$ cat config.mk
export PLATFORM = ihp-sg13g2
export DESIGN_NAME = fanout_front_end
export DESIGN_NICKNAME = d
export VERILOG_FILES = /design/src/rtl/fanout_front_end.sv
export SDC_FILE = /design/constraint.sdc
export NUM_CORES = 1
export LEC_CHECK = 0
export ABC_AREA = 1
export BUFFER_PORTS_ARGS = -buffer_cell sg13g2_buf_2
export CORE_AREA = 18 18 81 84
export DETAILED_ROUTE_END_ITERATION = 10
export DIE_AREA = 0 0 99 102
export PLACE_DENSITY = 0.53
export SYNTH_ARGS = -nofsm -noshare
export SYNTH_HDL_FRONTEND = slang
export SYNTH_SLANG_ARGS = --single-unit
export TNS_END_PERCENT = 10
$ cat constraint.sdc
create_clock -name clock -period 2.5 [get_ports clock]
set_input_delay 0.25 -clock clock [delete_from_list [all_inputs] [get_ports clock]]
set_output_delay 0.25 -clock clock [all_outputs]
set_load 0.03 [all_outputs]
$ cat src/rtl/fanout_front_end.sv
// rtl/fanout_front_end.sv - message front end: header capture, backend handshake, data write gating
package fanout_pkg;

  // Forward token: valid plus a token code; payload travels beside it to the buffers.
  typedef struct packed {
    logic       v;
    logic [2:0] tok;
  } FTk_t;

  // Back-prop token: n is the nack; s is a sideband bit this block never drives.
  typedef struct packed {
    logic n;
    logic s;
  } BTk_t;

  localparam logic [2:0] TK_DATA    = 3'd0;
  localparam logic [2:0] TK_ACQ_MSG = 3'd1;
  localparam logic [2:0] TK_ACQ_FLG = 3'd2;
  localparam logic [2:0] TK_RLS_MSG = 3'd3;
  localparam logic [2:0] TK_RLS_FLG = 3'd4;

  typedef struct packed {
    logic acq_message;
    logic acq_flagmsg;
    logic rls_message;
    logic rls_flagmsg;
  } tok_dec_t;

  // Unassigned codes decode as plain data.
  function automatic tok_dec_t TokenDec(input logic [2:0] tok);
    tok_dec_t d;
    d.acq_message = (tok == TK_ACQ_MSG);
    d.acq_flagmsg = (tok == TK_ACQ_FLG);
    d.rls_message = (tok == TK_RLS_MSG);
    d.rls_flagmsg = (tok == TK_RLS_FLG);
    return d;
  endfunction

endpackage

module fanout_front_end #(
  parameter int NUM_ID = 3
) (
  input  logic             clock,
  input  logic             reset,
  input  fanout_pkg::FTk_t I_FTk,
  output fanout_pkg::BTk_t O_BTk,
  input  fanout_pkg::BTk_t I_BTk,
  output logic             O_Req,
  input  logic             I_Ack,
  output logic             O_We_BUFF_ID,
  output logic             O_We_BUFF,
  input  logic             I_Full_Buff,
  output logic             O_Unit_Length,
  output logic             O_is_Busy
);

  // Counter holds up to NUM_ID-1; NUM_ID must be at least 2.
  localparam int CW = $clog2(NUM_ID);
  localparam logic [CW-1:0] LAST_ID = CW'(NUM_ID - 1);

  typedef enum logic [1:0] {
    ST_INIT    = 2'd0,
    ST_CAPT_ID = 2'd1,
    ST_REQ     = 2'd2,
    ST_RUN     = 2'd3
  } state_e;

  state_e              r_state;
  state_e              w_state_nxt;
  logic [CW-1:0]       r_cnt;
  logic [CW-1:0]       w_cnt_nxt;
  logic                r_full;
  logic                r_first;
  logic                w_first_nxt;
  logic                r_unit_len;
  logic                w_unit_len_nxt;
  logic                w_nack;
  logic                w_acc;
  logic                w_acquire;
  logic                w_release;
  logic                w_we_id;
  logic                w_we_data;
  logic                w_unused_btk_s;
  fanout_pkg::tok_dec_t w_dec;

  assign w_unused_btk_s = I_BTk.s;

  assign w_dec     = fanout_pkg::TokenDec(I_FTk.tok);
  assign w_acquire = w_dec.acq_message | w_dec.acq_flagmsg;
  assign w_release = w_dec.rls_message | w_dec.rls_flagmsg;

  // Nack while the buffer was full last cycle, downstream pushes back, or the
  // backend has not yet granted the pending request.
  assign w_nack = r_full | I_BTk.n | ((r_state == ST_REQ) & ~I_Ack);
  assign w_acc  = I_FTk.v & ~w_nack;

  assign O_BTk.n       = w_nack;
  assign O_BTk.s       = 1'b0;
  assign O_Req         = (r_state == ST_REQ);
  assign O_We_BUFF_ID  = w_we_id;
  assign O_We_BUFF     = w_we_data;
  assign O_Unit_Length = r_unit_len;
  assign O_is_Busy     = (r_state != ST_INIT);

  // State, ID counter, first-word and unit-length flags, registered buffer-full.
  always_ff @(posedge clock) begin
    if (reset) begin
      r_state    <= ST_INIT;
      r_cnt      <= '0;
      r_full     <= 1'b0;
      r_first    <= 1'b0;
      r_unit_len <= 1'b0;
    end else begin
      r_state    <= w_state_nxt;
      r_cnt      <= w_cnt_nxt;
      r_full     <= I_Full_Buff;
      r_first    <= w_first_nxt;
      r_unit_len <= w_unit_len_nxt;
    end
  end

  // Next-state and write-enable decode; only accepted tokens move anything.
  always_comb begin
    w_state_nxt    = r_state;
    w_cnt_nxt      = r_cnt;
    w_first_nxt    = r_first;
    w_unit_len_nxt = r_unit_len;
    w_we_id        = 1'b0;
    w_we_data      = 1'b0;
    case (r_state)
      ST_INIT: begin
        if (w_acc && w_acquire) begin
          w_we_id        = 1'b1;
          w_cnt_nxt      = CW'(1);
          w_unit_len_nxt = 1'b0;
          w_state_nxt    = ST_CAPT_ID;
        end
      end
      ST_CAPT_ID: begin
        if (w_acc) begin
          if (w_release) begin
            // A release inside the header abandons the message without a write.
            w_cnt_nxt   = '0;
            w_state_nxt = ST_INIT;
          end else begin
            w_we_id = 1'b1;
            if (r_cnt == LAST_ID) begin
              w_cnt_nxt   = '0;
              w_state_nxt = ST_REQ;
            end else begin
              w_cnt_nxt = r_cnt + CW'(1);
            end
          end
        end
      end
      ST_REQ: begin
        if (I_Ack) begin
          w_first_nxt = 1'b1;
          w_state_nxt = ST_RUN;
        end
      end
      ST_RUN: begin
        if (w_acc) begin
          w_we_data   = 1'b1;
          w_first_nxt = 1'b0;
          if (w_release) begin
            if (r_first) begin
              w_unit_len_nxt = 1'b1;
            end
            w_state_nxt = ST_INIT;
          end
        end
      end
      default: begin
        w_cnt_nxt   = '0;
        w_state_nxt = ST_INIT;
      end
    endcase
  end

endmodule

Yosys cells after proc, flatten, opt, wreduce, memory -nomap -nowiden. Index checks and enable logic that the tools add are counted. W data, S select, Z words.

Reductions and logical operators: 10. Equality and inequality tests: 15. $add $sub $neg: 1. Muxes and demuxes: 26. Bitwise logic cells: 8.

Operators by type and width (number): $mux W2 (10); $mux W1 (11); $ne A2 B2 Y1 const B (5); $pmux W2 S4 (1); $reduce_bool A2 Y1 (4); $eq A2 B2 Y1 const B (3); $eq A3 B2 Y1 const B (2); $pmux W1 S2 (3); $reduce_and A3 Y1 (2); $reduce_and A6 Y1 (1); $reduce_and A5 Y1 (1); $or A1 B1 Y1 (4); $pmux W2 S2 (1); $eq A3 B1 Y1 const B (1); $eq A3 B3 Y1 const B (1); $ne A3 B3 Y1 const B (1); $add A2 B1 Y2 const B (1); $and A1 B1 Y1 (2); $eq A2 B1 Y1 const B (1); $logic_not A2 Y1 (1); $ne A2 B1 Y1 const B (1); $not A1 Y1 (2); $logic_and A1 B1 Y1 (1).

Flip-flop bits (word level): 7. Input port bits: 10. Output and inout port bits: 7. Logic and storage cells: 65.

Logic depth before layout (Yosys ltp). Gate-level depths: netlist (run 1).

Word-level depth: 8. Mapped depth: 9. Mapped depth without buffers: 9.

Worst setup path before layout (run 1). Ideal clock, no wire load.

Path kind: input to register. Start point: input I_Ack. End point: register r_unit_len (netlist: O_Unit_Length). Slack: 1356 ps. Library setup time: 120 ps. Buffers on the path: 0. Arrival time: 1024 ps. Data required time: 2380 ps. Stages on the path: 9. Path through: inv_1 > nand3_1 > nand3_1 > nor2_1 > nand2_1 > nand2_1 > nand3_1 > nand2_1 > nor2_1.

Word-level cells in the longest chain between the ends: 8. Elaborated cells between the ends (all ways): 9.

Ends and longest elaborated chain: start, declared (RTL line 50) `input logic I_Ack,`; $not A1 Y1 * (RTL line 95) `assign w_nack = r_full | I_BTk.n | ((r_state == ST_REQ) & ~I_Ack);`; $and A1 B1 Y1 * (RTL line 95); $or A1 B1 Y1 * (RTL line 95); $not A1 Y1 * (RTL line 96) `assign w_acc = I_FTk.v & ~w_nack;`; $and A1 B1 Y1 * (RTL line 96); $logic_and A1 B1 Y1 (RTL line 133) `if (w_acc && w_acquire) begin`; $ne A2 B2 Y1 (no source line); $reduce_and A5 Y1 (no source line) *; end signal, assigned (RTL line 119) `r_unit_len <= w_unit_len_nxt;`; end, declared (RTL line 76) `logic r_unit_len;`.

Every way passes the cells marked *; elsewhere a longest branch is shown, timed or not. A chain may end at the register's enable or synchronous reset.

Final worst setup path (run 1).
Start point: register r_state[0]. End point: output O_We_BUFF.

Word-level cells in the longest chain between the ends: 7. Elaborated cells between the ends (all ways): 8.

Ends and longest elaborated chain: start, declared (RTL line 69) `state_e r_state;`; start signal, assigned (RTL line 115) `r_state <= w_state_nxt;`; $eq A2 B2 Y1 (RTL line 95); $and A1 B1 Y1 (RTL line 95); $or A1 B1 Y1 (RTL line 95); $not A1 Y1 (RTL line 96); $and A1 B1 Y1 (RTL line 96); $mux W1 (RTL line 164) `if (w_acc) begin`; $mux W1 * (RTL line 131) `case (r_state)`; end, declared (RTL line 52) `output logic O_We_BUFF,`.

Marked as above.

==> flow_metrics.tcl, run 1 <==
set metrics [dict create \
    cts.repair.resized 0 \
    path_clk_slew_ns 0.05 \
    via_count 524 \
    antenna_found_initial 0 \
    hold_buffers 0 \
    grt_pass1_wl_um 2940 \
    max_cap_viol_count 0 \
    status "completed" \
    grtUsageTotal_pct 2.69 \
    synth_top_area_cell "dfrbpq_1" \
    timing.final.crit_share_pct 48.4 \
    max_freq_mhz 827 \
    cts.sinks 7 \
    drt_iter0_drc 50 \
    netlist_top_cells_count "19 x nand2_1, 10 x nor2_1, 9 x inv_1, 7 x dfrbpq_1, 7 x nand3_1" \
    fill_cells 302 \
    clock_power_share_pct 11.9 \
    rsz0062_at_grt "no" \
    core_um2 4010 \
    taps 0 \
    hold_viol 0 \
    drt_pre_antenna_iters 4 \
    synth_area_leaders "dfrbpq_1 36%, nand2_1 14%, nor2_1 7.5%, nand3_1 6.6%, a21oi_1 5.7%" \
    cts_buffer_depth 2 \
    grt_pass1_vias 535 \
    syn2layout_area_growth_pct 19.6 \
    final_nets 116 \
    cp-startpoint "r_state[0]$_SDFFE_PP0P_" \
    htreeDepth 1 \
    critPathKind "reg2out" \
    ys_types 19 \
    grt.overflow.total 0 \
    synth_top_area_share_pct 35.7 \
    fp.dieW_um 99 \
    wl_metal3_um 884 \
    start_kind "register" \
    die-area_um2 10100 \
    row_count 17 \
    io_pins 17 \
    ys_ff_latch 7 \
    top_layer "Metal4" \
    seqCellArea_um2 343 \
    maxSlewViolCount 0 \
    worstPathMaxFanout 6 \
    synth_ff_type "dfrbpq_1" \
    wl_metal2_um 828 \
    peakVddDrop_uv 1480 \
    p_seq_share_pct 47.8 \
    layout-drive-gt1-share_pct 25.7 \
    ys_warn_count 1 \
    routedWlPerCell_um 16.6 \
    antenna_cells 0 \
    io_buffers 14 \
    relSlewSlack_pct 92.8 \
    die_height_um 102 \
    cp-end-kind "primary output" \
    synth_most_common_cell "nand2_1" \
    power.total_w 0.000420 \
    gp_congestion 0.473 \
    ant_nets 0 \
    hold_class "in2reg" \
    powerDensity_nw_per_um2 365 \
    p_switching_w 0.000141 \
    drv_fanout 0 \
    cp.required_ns 2.25 \
    multi_input_area_um2 523 \
    rr_startpoint "r_state[0]$_SDFFE_PP0P_" \
    swShare_pct 33.6 \
    routed_wl_um 1750 \
    syn-cell-area_um2 962 \
    fin_setup_tns_ns 0 \
    initial_core_util_pct 24.0 \
    drcViolationCount 0 \
    fin_crit_ns 1.21 \
    clock_latency_ns 0.15 \
    grt_max_degree 7 \
    syn_inst 83 \
    tritoncts "done" \
    cts-buffers-inserted 3 \
    metal4WireLength_um 32 \
    routed_via_density 4.99 \
    crit_arrival_ns 0.96 \
    clock_skew_ns 0.00461 \
    setup_viol 0 \
    root_buffer "buf_2" \
    max_slew.worst_pin.slew_ns 0.181 \
    combPwrFrac_pct 40.3 \
    place_hpwl_um 1530 \
    p_leak_nw 177 \
    syn_area_per_cell_um2 11.6 \
    yosysSeqAreaShare_pct 35.7 \
    hp-start "reset" \
    internal_power_w 0.000279 \
    cts_post_setup_buffers_inserted 0 \
]
[cells by family after synthesis]
kind of cell / Yosys count / share of synthesized area [%]
AND/OR/NAND/NOR: 51 / 44.3
AO/OA/AOI/OAI: 10 / 10.0
other: 2 / 1.51
buffers and inverters: 13 / 8.49
flip-flops: 7 / 35.7
[metrics by stage]
step | hold slack, ns | util [%] | worst slack, ns | std cells | instance area, um^2
floorplan | 0.274 | - | 1.36 | 89 | 1010
global placement | 0.280 | 27.9 | 1.36 | 101 | 1120
detailed placement | 0.289 | 27.9 | 1.36 | 101 | 1120
CTS | 0.240 | 28.7 | 1.28 | 105 | 1150
global route | 0.232 | 28.7 | 1.15 | 105 | 1150
finish | 0.245 | 28.7 | 1.29 | 105 | 1150
[critical path, cell delays in order, from the launching register on]
cell and delay, ns:
dfrbpq_1 0.26, inv_4 0.05, nand3_1 0.05, nand3_1 0.18, nor2_1 0.13, buf_2 0.15
[layer usage]
metal	vias to the layer above	GRT usage, %
Metal5	-	0
Metal4	0	0
Metal3	4	4.65
Metal2	218	6.25
Metal1	302	-
[cell usage in the layout, fill, tap and decap left out]
cell,instances
buf_2,17
nand2b_1,1
o21ai_1,3
nor2_2,4
inv_2,1
a21oi_1,6
nand3_1,7
a21oi_2,1
nand2_1,19
nor3_1,5
tiehi,7
nor2_1,10
nor2b_1,2
tielo,1
inv_4,1
nand2_2,1
inv_1,10
dfrbpq_1,7
nor2b_2,2
[sequential cells by signal, indices dropped and copies added (netlist names)]
register       flops
r_full             1
O_Unit_Length      1
r_state            2
r_first            1
r_cnt              2
[power by group through the flow]
stage | registers, W | clock network (W) | logic [W]
floorplan | 0.000204 | 0 | 0.000129
global placement | 0.000203 | 0 | 0.000170
detailed placement | 0.000203 | 0 | 0.000170
CTS | 0.000201 | 0.0000534 | 0.000171
global route | 0.000203 | 0.0000601 | 0.000192
finish | 0.000201 | 0.0000500 | 0.000169
[worst paths after layout]
kind                           endpoint  slack (ns)  cells past startpoint
max reg2reg     r_state[0]$_SDFFE_PP0P_        1.41                      9
max                           O_We_BUFF        1.29                      5
min                   r_full$_SDFF_PP0_        0.24                      2
min reg2reg  O_Unit_Length$_SDFFE_PP0P_        0.30                      2
[layout make-up]
cell class	count	area share [%]
multi-input cells	61	45.4
flip-flops and latches	7	29.8
repair buffers	14	11.0
inverters	11	5.84
tie cells	8	5.05
clock buffers	3	2.37
clock inverters	1	0.473
Power figures use the tool's default switching activity.
==> run 2, diff against run 1 <==
--- a/config.mk
+++ b/config.mk
@@ -10,7 +10,7 @@
 export CORE_AREA = 18 18 81 84
 export DETAILED_ROUTE_END_ITERATION = 10
 export DIE_AREA = 0 0 99 102
-export PLACE_DENSITY = 0.53
+export PLACE_DENSITY = 0.54
 export SYNTH_ARGS = -nofsm -noshare
 export SYNTH_HDL_FRONTEND = slang
 export SYNTH_SLANG_ARGS = --single-unit
==> constraint.sdc (replaced) <==
create_clock -name clock -period 1.1 [get_ports clock]
set_input_delay 0.11 -clock clock [delete_from_list [all_inputs] [get_ports clock]]
set_output_delay 0.11 -clock clock [all_outputs]
set_load 0.03 [all_outputs]
==> run 2 against run 1 <==
  * Worst hold slack lost 0.14 ns
  * Sequential share of layout area shrank 1.2 points
  * Utilization grew 1.5 points
  * Worst setup slack lost 1.2 ns
  * First-iteration DRC count shrank 28%
  * Critical endpoint is now r_state[0]$_SDFFE_PP0P_
  * Register-to-register slack lost 1.3 ns
  * Flip-flop and latch count is the same
  * Wire length grew 8.4%
==> flow_metrics.tcl, run 2 (same netlist as run 1, synthesis figures left out) <==
set metrics [dict create \
    peakVddDrop_uv 4610 \
    powerDensity_nw_per_um2 833 \
    max_stage_delay_ns 0.20 \
    via_count 536 \
    dpl_cell_area_um2 1140 \
    maxSlewViolCount 0 \
    internal_power_w 0.000663 \
    drt_pre_antenna_iters 4 \
    gp_congestion 0.476 \
    row_count 17 \
    critPathKind "reg2reg" \
    min_path_cells 2 \
    place_hpwl_um 1640 \
    hp-start "I_Full_Buff" \
    antenna_found_initial 0 \
    grt.metal2_usage_pct 6.86 \
    power.total_w 0.00101 \
    path_clk_slew_ns 0.05 \
    htreeDepth 1 \
    initial_core_util_pct 24.0 \
    p_leak_nw 176 \
    max_slew.worst_pin.slew_ns 0.191 \
    cp_num_buf_inv 1 \
    cts-buffers-inserted 3 \
    fin_crit_ns 1.02 \
    hold_buffers 0 \
    routed_via_density 4.92 \
    drv_fanout 0 \
    drcViolationCount 0 \
    use_metal3_pct 4.87 \
    grt_max_degree 6 \
    final_area_um2 1210 \
    start_kind "register" \
    drt_iter0_drc 36 \
    final_nets 120 \
    r2r_cells 8 \
    reg2reg_to "r_state[0]$_SDFFE_PP0P_" \
    routedWlPerCell_um 17.3 \
    hold_class "in2reg" \
    taps 0 \
    cts_buffer_depth 2 \
    hold_viol 0 \
    r2r_slack_ns 0.08 \
    die_height_um 102 \
    cts.sinks 7 \
    dpl_worst_slack_ns 0.0806 \
    placed_cells 104 \
    die-area_um2 10100 \
    ant_nets 0 \
    max_freq_mhz 981 \
    rr_startpoint "r_state[0]$_SDFFE_PP0P_" \
    combPwrFrac_pct 43.1 \
    grt.overflow.total 0 \
    syn2layout_area_growth_pct 26.0 \
    p_seq_share_pct 45.4 \
    fp.dieW_um 99 \
    io_buffers 14 \
    cp_slowest_cell "dfrbpq_2" \
    layout_common_cells "19 x buf_2, 16 x nand2_1, 10 x inv_1, 8 x nor2_1" \
    swShare_pct 34.3 \
    clock_skew_ns 0.00429 \
    status "completed" \
    grt_pass1_vias 531 \
    hold_path_end "r_full$_SDFF_PP0_" \
    tritoncts "done" \
    crit_arrival_ns 1.05 \
    cp.required_ns 1.14 \
    max_cap_viol_count 0 \
    io_pins 17 \
    grtUsageTotal_pct 2.89 \
    reg_top3 "r_cnt (2), r_state (2)" \
    use_metal4_pct 0 \
    grt_pass1_wl_um 3010 \
    antenna_cells 0 \
    path_delay_family "simple AND/OR/NAND/NOR gates" \
    setup_slack_ns 0.0810 \
    final_common_cell "buf_2" \
    worstPathMaxFanout 5 \
    cp_cell_sequence "buf_1 -> nand2_1 -> nand2b_1 -> nand2_2 -> nor2_2 -> nand2_2 -> nand2_1 -> nor2b_2" \
    setup_viol 0 \
    cp-end-kind "register" \
    fill_cells 292 \
    fin_setup_tns_ns 0 \
    layout-drive-gt1-share_pct 33.9 \
    timing.final.crit_share_pct 92.6 \
    final_cells 109 \
    clock_power_share_pct 11.4 \
    clock_latency_ns 0.15 \
    busiest_layer "Metal2" \
    relSlewSlack_pct 92.4 \
    p_switching_w 0.000346 \
    rsz0062_at_grt "yes" \
    root_buffer "buf_2" \
    routed_wl_um 1890 \
    path_depth 8 \
    core_um2 4010 \
]
[run 2: cell count changes in the layout (fill, tap and decap cells not counted), sizes merged]
cell,delta
buf,+4
[run 2: power groups by stage]
stage          combinational [W]  clock (W)  sequential (W)
6_report                0.000435   0.000115        0.000459
5_1_grt                 0.000482   0.000135        0.000463
4_1_cts                 0.000412   0.000119        0.000452
3_5_place_dp            0.000409          0        0.000457
3_3_place_gp            0.000402          0        0.000455
2_1_floorplan           0.000294          0        0.000463
[run 2: worst max path at each step]
stage                            start  slack (ns)                         end
2_1_floorplan  r_state[0]$_SDFFE_PP0P_        0.06  O_Unit_Length$_SDFFE_PP0P_
3_3_place_gp   r_state[0]$_SDFFE_PP0P_         0.1     r_state[1]$_SDFFE_PP0P_
3_5_place_dp   r_state[0]$_SDFFE_PP0P_        0.08     r_state[1]$_SDFFE_PP0P_
4_1_cts        r_state[0]$_SDFFE_PP0P_        0.04                O_We_BUFF_ID
5_1_grt        r_state[0]$_SDFFE_PP0P_      -0.004                   O_We_BUFF
6_report       r_state[0]$_SDFFE_PP0P_        0.08     r_state[0]$_SDFFE_PP0P_
[run 2: what timing repair did]
| item | 4_1_cts | 5_1_grt |
|---|---|---|
| setup buffers | 0 | 1 |
| endpoints found under the setup margin | 0 | 5 |
| resized for setup | 0 | 10 |
[run 2: area by class of cell]
type                    instances  area (um^2)  area share, %
flip-flops and latches          7          347           28.6
tie cells                       8         58.1           4.79
repair buffers                 18          160           13.2
clock inverters                 1         5.44          0.449
inverters                      11         70.8           5.84
clock buffers                   3         27.2           2.25
multi-input cells              61          544           44.9
[run 2: worst register-to-register path: cells and delay by family, from the launching register on]
kind / cells / stage delay (ns)
flip-flops: 1 / 0.20
buffers and inverters: 1 / 0.11
AND/OR/NAND/NOR: 7 / 0.60
[run 2: stage by stage]
step	hold slack [ns]	util [%]
floorplan	0.163	-
global placement	0.267	28.5
detailed placement	0.268	28.5
CTS	0.0991	29.3
global route	0.0806	30.2
finish	0.102	30.2
[run 2: metal layers]
metal | vias up | routed length [um] | share of wire, %
Metal2 | 225 | 981 | 52
Metal1 | 307 | - | -
Metal5 | - | 0 | 0
Metal4 | 0 | 19 | 1.0
Metal3 | 4 | 890 | 47
